### src/rtl/interrupt_sequencer.sv
`default_nettype none
// ============================================================================
// Module   : interrupt_sequencer
// Brief    : Takes interrupt requests, pushes the return PC on a LIFO and
//            redirects fetch; restores the PC and acknowledges on reti.
// Revision : 1.0
// ============================================================================
module interrupt_sequencer #(
    parameter int AW      = 10,
    parameter int DEPTH_W = 2
) (
    input  logic               clk,
    input  logic               reset,
    input  logic               s_interruption,
    input  logic [AW-1:0]      dir_in,
    input  logic [AW-1:0]      pc_current,
    input  logic               reti,
    output logic               pc_load,
    output logic [AW-1:0]      pc_target,
    output logic               s_finished,
    output logic               in_service,
    output logic [DEPTH_W:0]   depth,
    output logic               overflow,
    output logic               underflow
);

    localparam int               DEPTH      = 1 << DEPTH_W;
    localparam logic [DEPTH_W:0] DEPTH_FULL = (DEPTH_W+1)'(DEPTH);
    localparam logic [DEPTH_W:0] ONE        = (DEPTH_W+1)'(1);

    typedef enum logic [1:0] {
        ST_IDLE    = 2'd0,
        ST_ENTER   = 2'd1,
        ST_SERVICE = 2'd2,
        ST_RETURN  = 2'd3
    } state_t;

    state_t             state_q, state_d;
    logic               s_int_q;
    logic               pend_q, pend_d;
    logic [AW-1:0]      pend_vec_q, pend_vec_d;
    logic               pc_load_q, pc_load_d;
    logic [AW-1:0]      pc_target_q, pc_target_d;
    logic               s_fin_q, s_fin_d;
    logic [DEPTH_W:0]   depth_q, depth_d;
    logic               ovf_q, ovf_d;
    logic               unf_q, unf_d;
    logic [AW-1:0]      stack_q [DEPTH];

    logic               req;
    logic               have_req;
    logic [AW-1:0]      take_vec;
    logic [DEPTH_W-1:0] top_idx;
    logic               push;
    logic               take;
    logic               defer;

    assign req      = s_interruption & ~s_int_q;
    assign have_req = req | pend_q;
    // A pending request is older than a fresh edge, so it wins the vector.
    assign take_vec = pend_q ? pend_vec_q : dir_in;
    assign top_idx  = DEPTH_W'(depth_q - ONE);

    always_comb begin
        state_d     = state_q;
        pend_d      = pend_q;
        pend_vec_d  = pend_vec_q;
        pc_load_d   = 1'b0;
        pc_target_d = pc_target_q;
        s_fin_d     = 1'b0;
        depth_d     = depth_q;
        ovf_d       = ovf_q;
        unf_d       = unf_q;
        push        = 1'b0;
        take        = 1'b0;
        defer       = 1'b0;

        case (state_q)
            ST_IDLE: begin
                if (reti) begin
                    unf_d = 1'b1;
                    defer = 1'b1;
                end else if (have_req) begin
                    take = 1'b1;
                end
            end
            ST_ENTER: begin
                state_d = ST_SERVICE;
                defer   = 1'b1;
            end
            ST_SERVICE: begin
                if (reti) begin
                    pc_target_d = stack_q[top_idx];
                    pc_load_d   = 1'b1;
                    s_fin_d     = 1'b1;
                    depth_d     = depth_q - ONE;
                    state_d     = ST_RETURN;
                    defer       = 1'b1;
                end else if (have_req) begin
                    if (depth_q == DEPTH_FULL) begin
                        ovf_d  = 1'b1;
                        pend_d = 1'b0;
                    end else begin
                        take = 1'b1;
                    end
                end
            end
            ST_RETURN: begin
                state_d = (depth_q == '0) ? ST_IDLE : ST_SERVICE;
                defer   = 1'b1;
            end
            default: state_d = ST_IDLE;
        endcase

        if (take) begin
            push        = 1'b1;
            pc_target_d = take_vec;
            pc_load_d   = 1'b1;
            depth_d     = depth_q + ONE;
            pend_d      = 1'b0;
            state_d     = ST_ENTER;
        end

        // Only the first deferred request is remembered; later edges are dropped.
        if (defer && req && !pend_q) begin
            pend_d     = 1'b1;
            pend_vec_d = dir_in;
        end
    end

    always_ff @(posedge clk) begin
        if (reset) begin
            state_q     <= ST_IDLE;
            s_int_q     <= 1'b0;
            pend_q      <= 1'b0;
            pend_vec_q  <= '0;
            pc_load_q   <= 1'b0;
            pc_target_q <= '0;
            s_fin_q     <= 1'b0;
            depth_q     <= '0;
            ovf_q       <= 1'b0;
            unf_q       <= 1'b0;
        end else begin
            state_q     <= state_d;
            s_int_q     <= s_interruption;
            pend_q      <= pend_d;
            pend_vec_q  <= pend_vec_d;
            pc_load_q   <= pc_load_d;
            pc_target_q <= pc_target_d;
            s_fin_q     <= s_fin_d;
            depth_q     <= depth_d;
            ovf_q       <= ovf_d;
            unf_q       <= unf_d;
        end
    end

    always_ff @(posedge clk) begin
        if (push && !reset) begin
            stack_q[depth_q[DEPTH_W-1:0]] <= pc_current;
        end
    end

    assign pc_load    = pc_load_q;
    assign pc_target  = pc_target_q;
    assign s_finished = s_fin_q;
    assign depth      = depth_q;
    assign in_service = (depth_q != '0);
    assign overflow   = ovf_q;
    assign underflow  = unf_q;

endmodule
`default_nettype wire

### config.mk
export PLATFORM = ihp-sg13g2
export DESIGN_NAME = interrupt_sequencer
export DESIGN_NICKNAME = d
export VERILOG_FILES = /design/src/rtl/interrupt_sequencer.sv
export SDC_FILE = /design/constraint.sdc
export NUM_CORES = 1
export LEC_CHECK = 0
export BUFFER_PORTS_ARGS = -buffer_cell sg13g2_buf_2
export CORE_UTILIZATION = 55
export CTS_CLUSTER_SIZE = 7
export DETAILED_ROUTE_END_ITERATION = 7
export HOLD_SLACK_MARGIN = 0.05
export PLACE_DENSITY_LB_ADDON = 0.08
export SLEW_MARGIN = 20
export SYNTH_ARGS = -nofsm -noshare
export SYNTH_HDL_FRONTEND = slang
export SYNTH_SLANG_ARGS = --single-unit
### constraint.sdc
create_clock -name clk -period 1.1 [get_ports clk]
set_input_delay 0.055 -clock clk [delete_from_list [all_inputs] [get_ports clk]]
set_output_delay 0.055 -clock clk [all_outputs]
set_load 0.005 [all_outputs]
# --- Word-level counts from Yosys, hierarchy flattened ---
# Memories as Yosys holds them, arrays and structs flattened.
# Cells that the tools add are included.
word_totals:
  ramBits: 40
  register_bits: 31
  memories: 1
  input_bits: 24
  out_inout_bits: 18
mem_list:
  columns: ["name", "depth", "word_bits", "read_ports", "rd_clocked_by_memory_dff", "wr", "line", "text"]
  rows:
  - ["stack_q", 4, 10, 1, 0, 1, "48", "logic [AW-1:0] stack_q [DEPTH];"]
op_classes:
  n_reduce_logical: 24
  mux: 30
  bitwise: 4
  n_addsub: 2
  n_eq_ne: 7
op_table:
  columns: ["operator", "n"]
  rows:
  - ["2-to-1 mux 10 bit", 4]
  - ["2-to-1 mux 1 bit", 18]
  - ["nonzero test 3 bit", 5]
  - ["2-to-1 mux 3 bit", 3]
  - ["AND reduction 2 bit", 4]
  - ["AND reduction 4 bit", 2]
  - ["one-hot mux 2 bit (3 select lines)", 1]
  - ["OR reduction 2 bit", 3]
  - ["== test 2 bit (second input constant)", 2]
  - ["2-to-1 mux 2 bit", 2]
  - ["one-hot mux 1 bit (2 select lines)", 2]
  - ["nonzero test 2 bit", 2]
  - ["nonzero test 4 bit", 1]
  - ["adder 3 x 1 -> 3 bit (second input constant)", 1]
  - ["== test 3 bit (second input constant)", 1]
  - ["logical AND 1 bit", 3]
  - ["logical NOT 3 bit", 1]
  - ["!= test 3 x 1 -> 1 bit (second input constant)", 1]
  - ["!= test 3 bit (second input constant)", 1]
  - ["subtractor 3 x 1 -> 3 bit (second input constant)", 1]
  - ["== test 2 x 1 -> 1 bit (second input constant)", 1]
  - ["logical NOT 1 bit", 2]
  - ["logical NOT 2 bit", 1]
  - ["!= test 2 bit (second input constant)", 1]
  - ["3 further kinds", 4]

# --- Longest topological paths before layout ---
# Gate-level depths: netlist (run 1).
depth:
  word_depth: 10
  ltp_mapped: 6

# --- Least setup slack after synthesis (run 1) ---
# Ideal clock, no wire load.
synth_timing:
  kind: "reg2reg"
  start: "register depth_q[0], in the netlist depth[0]"
  end: "register depth_q[0], in the netlist depth[0]"
  stages_incl_launch_ff: 7
  arrival_time_ns: 0.848
  t_required_ns: 0.978
  slack_ns: 0.131
  setup_time_ns: 0.122
  cell_sequence: "dfrbpq_1 buf_8 nor2_2 a221oi_1 buf_4 nor2b_2 mux2_1"
synth_between:
  elab_chain_len: 7
synth_rtl:
  columns: ["element", "line", "text"]
  rows:
  - ["from (decl)", "45", "logic [DEPTH_W:0] depth_q, depth_d;"]
  - ["from (signal assigned)", "151", "depth_q <= depth_d;"]
  - ["== test 3 bit", "100", "if (depth_q == DEPTH_FULL) begin"]
  - ["2-to-1 mux 1 bit", "100", null]
  - ["2-to-1 mux 1 bit", "99", "end else if (have_req) begin"]
  - ["2-to-1 mux 1 bit", "92", "if (reti) begin"]
  - ["one-hot mux 1 bit (2 select lines)", "78", "case (state_q)"]
  - ["nonzero test 2 bit (no line)", null, null]
  - ["AND reduction 2 bit (no line)", null, null]
# Several ways; a longest one is shown, not always the timed one. The select of a mux whose other input is x is not followed.
# A chain may end at the register's enable or synchronous reset.

# --- Worst setup path after layout (run 1) ---
layout_timing:
  start: "register s_int_q"
  end: "register pc_target_q[2], in the netlist pc_target[2]"
layout_between:
  elab_chain_len: 8
layout_rtl:
  columns: ["element", "line", "text"]
  rows:
  - ["from (decl)", "39", "logic s_int_q;"]
  - ["from (signal assigned)", "145", "s_int_q <= s_interruption;"]
  - ["inverter 1 bit *", "58", "assign req = s_interruption & ~s_int_q;"]
  - ["AND 1 bit *", "58", null]
  - ["OR 1 bit *", "59", "assign have_req = req | pend_q;"]
  - ["2-to-1 mux 1 bit, on equally long branches", "99, 83", null]
  - ["2-to-1 mux 1 bit, on equally long branches", "92, 80", null]
  - ["one-hot mux 1 bit (2 select lines) *", "78", null]
  - ["nonzero test 2 bit (no line)", null, null]
  - ["AND reduction 2 bit (no line)", null, null]
  - ["to (signal assigned)", "149", "pc_target_q <= pc_target_d;"]
  - ["to (decl)", "43", "logic [AW-1:0] pc_target_q, pc_target_d;"]
# Mark *: on every way between the ends. The rest lies on a longest branch, timed or not.

==> results of run 1 <==
-- cell usage in the layout, fill, tap and decap left out, drive strengths merged --
master       Yosys  routed
a21o             1       1
a21oi           27      27
a221oi          11      11
a22oi            1       1
and2             7       7
and3             1       1
and4             1       1
buf             17      98
dfrbpq          71      71
dlygate4sd3      0      23
inv             11      20
mux2            43      43
mux4            10      10
nand2           21      21
nand2b          12      12
nand3            1       1
nand3b           2       2
nand4            2       2
nor2            14      14
nor2b            4       4
nor3             1       1
o21ai           11      11
or2              1       1
tiehi            1      71
-- layer usage --
| layer | global-route usage, % | routed length (um) |
|---|---|---|
| Metal3 | 11.9 | 4410 |
| Metal4 | 0 | 154 |
| Metal5 | 0 | 0 |
| Metal2 | 19.5 | 5520 |
-- power by group through the flow --
stage               combinational [mW]  sequential (mW)  clock, mW
floorplan                        0.507             4.22          0
global placement                 0.661             4.27          0
detailed placement               0.678             4.28          0
CTS                              0.734             4.25       1.86
global route                     0.817             4.28       1.97
finish                           0.741             4.25       1.82
-- final cells by class --
cell class,instances,area [sq um],area share [%]
inverters,11,65.3,0.826
repair buffers,104,1120,14.2
flip-flops and latches,71,3480,44.1
clock buffers,17,392,4.96
multi-input cells,171,2280,28.9
clock inverters,9,49.0,0.620
tie cells,71,515,6.52
-- what timing repair did --
item | 4_1_cts | 5_1_grt
setup buffers | 0 | 5
setup endpoints to repair | 0 | 47
endpoints found under the hold margin | 65 | 0
hold buffers | 23 | 0
gates resized for setup | 0 | 9
-- worst register-to-register path: cells and delay by family (launching register included) --
| family | cells | stage delay [ns] |
|---|---|---|
| buffers and inverters | 1 | 0.13 |
| AND/OR/NAND/NOR | 2 | 0.23 |
| AO/OA/AOI/OAI | 2 | 0.40 |
| flip-flops | 1 | 0.17 |
-- worst max path at each step --
stage	start	to	cells after the start
after detailed placement	s_int_q$_SDFF_PP0_	stack_q[0][3]$_DFFE_PP_	5
after CTS	state_q[0]$_SDFFE_PP0P_	pc_target[2]$_SDFFE_PP0P_	5
after floorplan	depth[0]$_SDFFE_PP0P_	depth[0]$_SDFFE_PP0P_	6
after global routing	s_int_q$_SDFF_PP0_	pc_target[2]$_SDFFE_PP0P_	5
final	s_int_q$_SDFF_PP0_	pc_target[2]$_SDFFE_PP0P_	5
after global placement	state_q[1]$_SDFFE_PP0P_	depth[0]$_SDFFE_PP0P_	5
-- kinds of logic (layout without fill, tap and decap cells) --
| family | count (synthesis) | after routing | synth area share [%] |
|---|---|---|---|
| AND/OR/NAND/NOR | 67 | 67 | 9.68 |
| other | 1 | 71 | 0.120 |
| buffers and inverters | 28 | 141 | 4.45 |
| multiplexers | 53 | 53 | 19.2 |
| AO/OA/AOI/OAI | 51 | 51 | 8.84 |
| flip-flops | 71 | 71 | 57.7 |
-- flip-flops by register name, indices dropped and copies added (netlist names), 2 cells and up --
name        flops
stack_q        40
pc_target      10
pend_vec_q     10
depth           3
state_q         2
-- stage by stage --
stage / area, sq um / cells / hold slack (ns) / setup TNS, ns / power (mW)
floorplan: 6540 / 341 / 0.145 / 0 / 4.73
detailed placement: 7030 / 400 / 0.236 / 0 / 4.96
CTS: 7850 / 449 / 0.262 / 0 / 6.84
global route: 7910 / 454 / 0.254 / -0.00989 / 7.07
global placement: 7030 / 400 / 0.232 / 0 / 4.93
finish: 7910 / 454 / 0.277 / 0 / 6.80
==> run summary, run 1 <==
outcome: finished with violations
failing checks: fanout limit
WP data arrival: 1.25 ns
final worst path period share: 97.9%
max cap viols: 0
Critical Path, Cell by Cell: nand2b_2 > a221oi_1 > buf_1 > nor2b_2 > a221oi_1
leakage power: 222 nW
Rows: 27
DR vias/cell: 5.40
DRC violation count after routing: 0
vias in the first global route: 2,587
slowest cell on the critical path: a221oi_1
Synth top cells by count: dfrbpq_1, mux2_1, a21oi_1
worst hold path class: in2reg
crit-path leading delay family: compound AO/OA/AOI/OAI gates
Antenna Nets Post-Route: 0
1st-iter DRT viols: 120
worst path required time: 1.28 ns
Setup WS pre-CTS: 0.0349 ns
reg-to-reg setup timing slack: 0.02 ns
worst path buffer plus inverter count: 1
critical path peak fanout: 8
CTS Buffer Depth: 2
actual slew at the worst max-slew pin: 0.206 ns
CP max stage delay: 0.22 ns
Setup CP Type: reg2reg
max-fanout violation count: 1
FMAX: 929 MHz
most numerous cell in the Yosys netlist: dfrbpq_1
register area share after synthesis: 57.7%
yosys warns: 1
Slew HR: 91.8%
hold path start: s_interruption
Max VDD drop: 6590 uV
IO buf count: 41
P_sw: 1.14 mW
Mapped Area: 6030 sq um
Top FF cell, synth: dfrbpq_1
total CTS buffers: 17
post-layout min period: 1.08 ns
Cells after Synth: 271
Placeable Area: 10,600 sq um
GPL Wtd Cong: 0.463
die width: 140 um
Cell variety after synth: 31
Hold Path Stages: 3
Critical Path Most Common Cell: a221oi_1
gr ovfl total: 0
Hold Path End: s_int_q$_SDFF_PP0_
n_taps: 0
Syn Area/Cell: 22.3 sq um
largest net degree at the start of global routing: 17
total global-route track usage: 7.60%
combinational share of power: 10.9%
fin. max-slew vios: 0
area share of the largest cell type after synthesis: 57.7%
Synth-to-Final Area Change: 31.1%
final hold vios: 0
CTS tree: done
initial core utilization: 56.8%
switching portion of total power: 16.7%
Setup WS post-layout: 0.0234 ns
FILL cells: 463
Initial DRT Pass Iterations: 4
Pwr Density: 860 nW/um^2
CP startpoint kind: flip-flop
die height: 140 um
fraction of layout cells with a size suffix above 1: 17.6%
io pins: 42
H-tree Lvls: 4
Worst Setup End Kind: flip-flop
antenna violations before repair: 0
via count: 2,452
Routed WL: 10.1 mm
area leader, netlist: dfrbpq_1
top post-synthesis cells by area: dfrbpq_1, mux2_1, mux4_1, a21oi_1, a221oi_1
final core occ: 74.4%
later-pin clock latency in the skew report: 0.33 ns
clock share of power: 26.7%
register clock-pin slew on the reported worst setup and hold paths: 0.03 ns
Reg2Reg Launch Point: s_int_q$_SDFF_PP0_
Pint: 5.66 mW
first-pass GRT wire length: 16.5 mm
CTS sink count: 71
reg2reg path depth: 5
nets: 471
DR WL/cell: 22.2 um
#FFs+latches synth: 71
Reg-to-Reg End: pc_target[2]$_SDFFE_PP0P_
ANT cells: 0
Clock Skews: 0.00607 ns
Root Buffer: buf_4
final setup vio count: 0
share of power burned in registers: 62.4%
DIE AREA: 19,500 sq um
HPWL Detailed: 7.56 mm
Power figures use the tool's default switching activity.
==> inputs of run 2 (changes only) <==
--- a/config.mk
+++ b/config.mk
@@ -10,7 +10,7 @@
 export CTS_CLUSTER_SIZE = 7
 export DETAILED_ROUTE_END_ITERATION = 7
 export HOLD_SLACK_MARGIN = 0.05
-export PLACE_DENSITY_LB_ADDON = 0.08
+export PLACE_DENSITY_LB_ADDON = 0.25
 export SLEW_MARGIN = 20
 export SYNTH_ARGS = -nofsm -noshare
 export SYNTH_HDL_FRONTEND = slang
==> constraint.sdc (replaced) <==
create_clock -name clk -period 1.4 [get_ports clk]
set_input_delay 0.07 -clock clk [delete_from_list [all_inputs] [get_ports clk]]
set_output_delay 0.07 -clock clk [all_outputs]
set_load 0.005 [all_outputs]
==> run 2 against run 1 <==
Against the previous run: the flow still finishes with violations (fanout limit); first-iteration DRC count down 8.3%; design area down 2.1%; global-route usage about the same; critical path depth up 1; critical endpoint is now pend_vec_q[0]$_SDFFE_PP0P_.
==> run summary, run 2 (same netlist as run 1, synthesis figures left out) <==
nets: 459 (-2.5%)
TNS Setup: 0 ns (unchanged)
commonest non-fill, non-tap cells in the layout: dfrbpq_1, tiehi, mux2_1
DIE AREA: 19,500 sq um (unchanged)
FMAX: 866 MHz (-6.7%)
final setup vio count: 0 (unchanged)
1st-iter DRT viols: 110 (-8.3%)
Antenna Nets Post-Route: 0 (unchanged)
DRC violation count after routing: 0 (unchanged)
die height: 140 um (unchanged)
max FFs per register: 40 (unchanged)
Critical Path, Cell by Cell: inv_4 > buf_1 > nand3b_1 > buf_1 > nand2_1 > a21oi_1
CTS sink count: 71 (unchanged)
gr ovfl total: 0 (unchanged)
max-fanout violation count: 1 (unchanged)
leakage power: 237 nW (+6.4%)
Critical Path Most Common Cell: buf_1
fraction of layout cells with a size suffix above 1: 14.5% (-3.1 points)
CP startpoint kind: flip-flop
HPWL Detailed: 7.45 mm (-1.5%)
Post-CTS Resized: 0 (unchanged)
final cell area excluding filler cells: 7740 sq um (-2.1%)
dpl cell area: 6910 sq um (-1.8%)
antenna violations before repair: 0 (unchanged)
total CTS buffers: 17 (unchanged)
Root Buffer: buf_4
worst hold path class: reg2reg
io pins: 42 (unchanged)
via count: 2,413 (-1.6%)
final worst path period share: 82.5% (-15 points)
GPL Wtd Cong: 0.463 (about the same)
post-layout min period: 1.15 ns (+0.0779 ns)
setup bufs post-CTS: 0 (unchanged)
max cap viols: 0 (unchanged)
CP max stage delay: 0.30 ns (+0.08 ns)
Total Power: 5.33 mW (-22%)
largest net degree at the start of global routing: 17 (unchanged)
CTS tree: done
Initial DRT Pass Iterations: 4 (unchanged)
final core occ: 72.8% (-1.6 points)
outcome: finished with violations
Clock Skews: 0.00518 ns (-0.000890 ns)
die width: 140 um (unchanged)
initial core utilization: 56.8% (unchanged)
Max VDD drop: 7900 uV (+20%)
total global-route track usage: 7.59% (-0.016 points)
worst path required time: 1.61 ns (+0.33 ns)
vias in the first global route: 2,558 (-1.1%)
H-tree Lvls: 4 (unchanged)
final hold vios: 0 (unchanged)
Setup CP Type: reg2reg
Pwr Density: 689 nW/um^2 (-20%)
critical path peak fanout: 7 (-1)
first-pass GRT wire length: 16.3 mm (-1.2%)
WP data arrival: 1.36 ns (+0.11 ns)
Rows: 27 (unchanged)
Post-Layout Cell Count: 442 (-2.6%)
Slew HR: 87.1% (-4.7 points)
Placeable Area: 10,600 sq um (unchanged)
Worst Setup End Kind: flip-flop
n_taps: 0 (unchanged)
Synth-to-Final Area Change: 28.3%
slowest cell on the critical path: nand3b_1
register clock-pin slew on the reported worst setup and hold paths: 0.03 ns (about the same)
ANT cells: 0 (unchanged)
Cells after DPL: 392 (-2.0%)
actual slew at the worst max-slew pin: 0.323 ns (+0.117 ns)
RSZ-0062 raised after global routing: no
later-pin clock latency in the skew report: 0.33 ns (about the same)
CTS Buffer Depth: 2 (unchanged)
Routed WL: 10.2 mm (+0.74%)
DR vias/cell: 5.46 (+1.1%)
fin. max-slew vios: 0 (unchanged)
DR WL/cell: 23.0 um (+3.5%)
failing checks: fanout limit
IO buf count: 41 (unchanged)
run 2: cell count changes in the layout (fill, tap and decap cells not counted), sizes merged:
| cell | previous run | this run |
|---|---|---|
| buf | 98 | 85 |
| dlygate4sd3 | 23 | 24 |
run 2: worst max-delay path, delay by kind of cell, from the launching register on:
family | cells | cell delay [ns]
simple gates | 2 | 0.37
flops | 1 | 0.22
buf+inv | 3 | 0.37
compound gates | 1 | 0.07
run 2: final timing paths:
kind	startpoint	endpoint	slack [ns]	cells after the start
min	underflow$_SDFFE_PP0P_	underflow$_SDFFE_PP0P_	0.29	2
min reg2reg	underflow$_SDFFE_PP0P_	underflow$_SDFFE_PP0P_	0.29	2
max	pend_q$_SDFFE_PP0P_	pend_vec_q[0]$_SDFFE_PP0P_	0.25	6
max reg2reg	pend_q$_SDFFE_PP0P_	pend_vec_q[0]$_SDFFE_PP0P_	0.25	6
run 2: layout make-up:
type / instances / area (sq um)
tie cells: 71 / 515
fillers: 445 / 2890
inverters: 11 / 65.3
repair buffers: 92 / 960
flip-flops and latches: 71 / 3480
clock inverters: 9 / 49.0
multi-input cells: 171 / 2280
clock buffers: 17 / 392
run 2: metal layers:
metal   GRT usage (%)  wire length, um  up-vias
Metal4              0              137        2
Metal1              -                -     1299
Metal5              0               13        -
Metal2           19.6             5480     1076
Metal3           11.7             4530       36
run 2: metrics by stage:
step | hold slack, ns | setup WS, ns
2_1_floorplan | 0.160 | 0.431
3_3_place_gp | 0.247 | 0.294
3_5_place_dp | 0.251 | 0.279
4_1_cts | 0.281 | 0.267
5_1_grt | 0.267 | 0.121
6_report | 0.288 | 0.246
run 2: where the power goes:
group	switching, mW	internal (mW)	total, mW
Clock	0.558	0.879	1.44
Sequential	0.117	3.21	3.33
Combinational	0.219	0.345	0.564
run 2: timing repair:
action | CTS | global route
hold buffers | 24 | 0
endpoints found under the setup margin | 0 | 0
endpoints found under the hold margin | 64 | 0
==> inputs of run 3 (changes only) <==
--- a/config.mk
+++ b/config.mk
@@ -6,7 +6,7 @@
 export NUM_CORES = 1
 export LEC_CHECK = 0
 export BUFFER_PORTS_ARGS = -buffer_cell sg13g2_buf_2
-export CORE_UTILIZATION = 55
+export CORE_UTILIZATION = 52
 export CTS_CLUSTER_SIZE = 7
 export DETAILED_ROUTE_END_ITERATION = 7
 export HOLD_SLACK_MARGIN = 0.05
==> constraint.sdc (replaced) <==
create_clock -name clk -period 0.95 [get_ports clk]
set_input_delay 0.0475 -clock clk [delete_from_list [all_inputs] [get_ports clk]]
set_output_delay 0.0475 -clock clk [all_outputs]
set_load 0.005 [all_outputs]
==> run 3 against run 2 <==
Against the previous run: the flow finishes with violations (fanout limit, setup timing); clock skew is 0.0018 ns higher; core utilization is 1.5 points higher; design area is 8.7% higher; global-route usage is 0.057 points higher; worst hold slack worse by 0.19 ns; die area is 4.3% higher; routed wire length is 7.4% higher; flip-flop and latch count stayed put; largest cell class unchanged.
==> run summary, run 3 (same netlist as run 1, synthesis figures left out) <==
clock share of power: 26.6% (-0.4 points)
Pwr Density: 950 nW/um^2 (+38%)
vias in the first global route: 2,721 (+6.4%)
final setup vio count: 53 (+53)
FILL cells: 452 (+1.6%)
worst hold slack: 0.0934 ns (-0.195 ns)
Slew HR: 92.3% (+5.2 points)
initial core utilization: 53.3% (-3.5 points)
max-fanout violation count: 1 (unchanged)
commonest non-fill, non-tap cells in the layout: tiehi, dfrbpq_1, buf_2
Max VDD drop: 17,900 uV (+130%)
fraction of layout cells with a size suffix above 1: 26.0% (+12 points)
HPWL Detailed: 7.56 mm (+1.5%)
total global-route track usage: 7.64% (+0.057 points)
nets: 497 (+8.3%)
Post-Layout Cell Count: 480 (+8.6%)
commonest non-fill, non-tap cell in the layout: tiehi
max cap viols: 0 (unchanged)
Multi-input gate area: 2400 sq um (+5.3%)
n_taps: 0 (unchanged)
CP max stage delay: 0.23 ns (-0.07 ns)
die width: 143 um (+2.1%)
1st-iter DRT viols: 145 (+32%)
GPL Wtd Cong: 0.463 (-0.13%)
WP data arrival: 1.22 ns (-0.14 ns)
Root Buffer: buf_4
post-layout min period: 1.01 ns (-0.146 ns)
ANT cells: 0 (unchanged)
Antenna Nets Post-Route: 0 (unchanged)
total CTS buffers: 17 (unchanged)
critical path peak fanout: 5 (-2)
Placeable Area: 11,300 sq um (+6.6%)
IO buf count: 41 (unchanged)
FMAX: 992 MHz (+15%)
CTS Buffer Depth: 2 (unchanged)
switching portion of total power: 17.1% (+0.33 points)
P_sw: 1.37 mW (+53%)
DR WL/cell: 22.7 um (-1.1%)
worst path buffer plus inverter count: 1 (-2)
worst path required time: 1.16 ns (-0.45 ns)
later-pin clock latency in the skew report: 0.33 ns (about the same)
RSZ-0062 raised after global routing: yes
slowest cell on the critical path: and4_2
combinational share of power: 11.9% (+1.3 points)
Routed WL: 10.9 mm (+7.4%)
Setup WS post-layout: -0.0581 ns (-0.304 ns)
FF/Latch Area: 3490 sq um (+0.26%)
max FFs per register: 40 (unchanged)
antenna violations before repair: 0 (unchanged)
share of power burned in registers: 61.5% (-0.9 points)
register clock-pin slew on the reported worst setup and hold paths: 0.03 ns (about the same)
DRC violation count after routing: 0 (unchanged)
Cells after DPL: 417 (+6.4%)
Initial DRT Pass Iterations: 4 (unchanged)
final hold vios: 0 (unchanged)
die height: 143 um (+2.1%)
actual slew at the worst max-slew pin: 0.193 ns (-0.129 ns)
first-pass GRT wire length: 17.1 mm (+4.9%)
Synth-to-Final Area Change: 39.4%
via count: 2,550 (+5.7%)
DR vias/cell: 5.31 (-2.7%)
H-tree Lvls: 4 (unchanged)
crit-path leading delay family: simple AND/OR/NAND/NOR gates
leakage power: 253 nW (+7.1%)
CTS sink count: 71 (unchanged)
io pins: 42 (unchanged)
Critical Path, Cell by Cell: nand2b_2 > a21oi_2 > and4_2 > buf_8 > mux2_1
Total Power: 7.99 mW (+50%)
CP startpoint kind: flip-flop
Rows: 28 (+3.7%)
failing checks: fanout limit, setup timing
DIE AREA: 20,400 sq um (+4.3%)
final worst path period share: 106% (+24 points)
outcome: finished with violations
gr ovfl total: 0 (unchanged)
Setup CP Type: reg2reg
CTS tree: done
Clock Skews: 0.00694 ns (+0.00175 ns)
Pint: 6.62 mW (+49%)
Setup WS pre-CTS: -0.0869 ns (-0.366 ns)
Worst Setup End Kind: flip-flop
worst hold path class: in2reg
fin. max-slew vios: 0 (unchanged)
largest net degree at the start of global routing: 17 (unchanged)
==> run 3: final timing paths <==
kind	slack, ns	from	endpoint	cells after the start
hold reg to reg	0.29	overflow$_SDFFE_PP0P_	overflow$_SDFFE_PP0P_	2
hold / removal	0.09	s_interruption	pend_q$_SDFFE_PP0P_	5
setup reg to reg	-0.06	s_int_q$_SDFF_PP0_	stack_q[0][8]$_DFFE_PP_	5
setup / recovery	-0.06	s_int_q$_SDFF_PP0_	stack_q[0][8]$_DFFE_PP_	5
==> run 3: repair_timing <==
item	4_1_cts	5_1_grt
hold buffers	22	2
endpoints found under the hold margin	66	5
pin swaps	16	26
setup endpoints to repair	57	67
resized for setup	22	29
setup buffers	9	4
gates cloned	0	0
==> run 3: through the flow <==
stage	area [sq um]	TNS, ns	utilization (%)
6_report	8410	-1.70	74.2
5_1_grt	8410	-5.72	74.2
4_1_cts	8220	-1.54	72.5
3_5_place_dp	7220	-2.25	63.7
3_3_place_gp	7220	-0.750	63.7
2_1_floorplan	6540	0	-
==> run 3: area by class of cell <==
| cell class | instances | area share, % |
|---|---|---|
| Timing Repair Buffer | 130 | 17.9 |
| Multi-Input combinational cell | 171 | 28.5 |
| Clock inverter | 9 | 0.582 |
| Tie cell | 71 | 6.13 |
| Inverter | 11 | 0.777 |
| Clock buffer | 17 | 4.66 |
| Sequential cell | 71 | 41.5 |
==> run 3: layer usage <==
layer	wire length, um	vias up	global-route usage (%)
Metal4	441	0	0.253
Metal5	0	-	0
Metal2	5760	1108	19.4
Metal1	-	1374	-
Metal3	4710	68	11.8
==> run 3: tightest hold or removal path, cell delays in order <==
cell and delay (ns):
buf_2 0.07, nand2b_2 0.04, a21oi_2 0.09, buf_1 0.07, and2_1 0.07
==> run 3: power groups by stage <==
stage | registers [mW] | clock network (mW) | logic, mW
6_report | 4.91 | 2.13 | 0.954
5_1_grt | 4.97 | 2.30 | 1.05
4_1_cts | 4.92 | 2.16 | 0.907
3_5_place_dp | 4.96 | 0 | 0.811
3_3_place_gp | 4.95 | 0 | 0.791
2_1_floorplan | 4.89 | 0 | 0.587
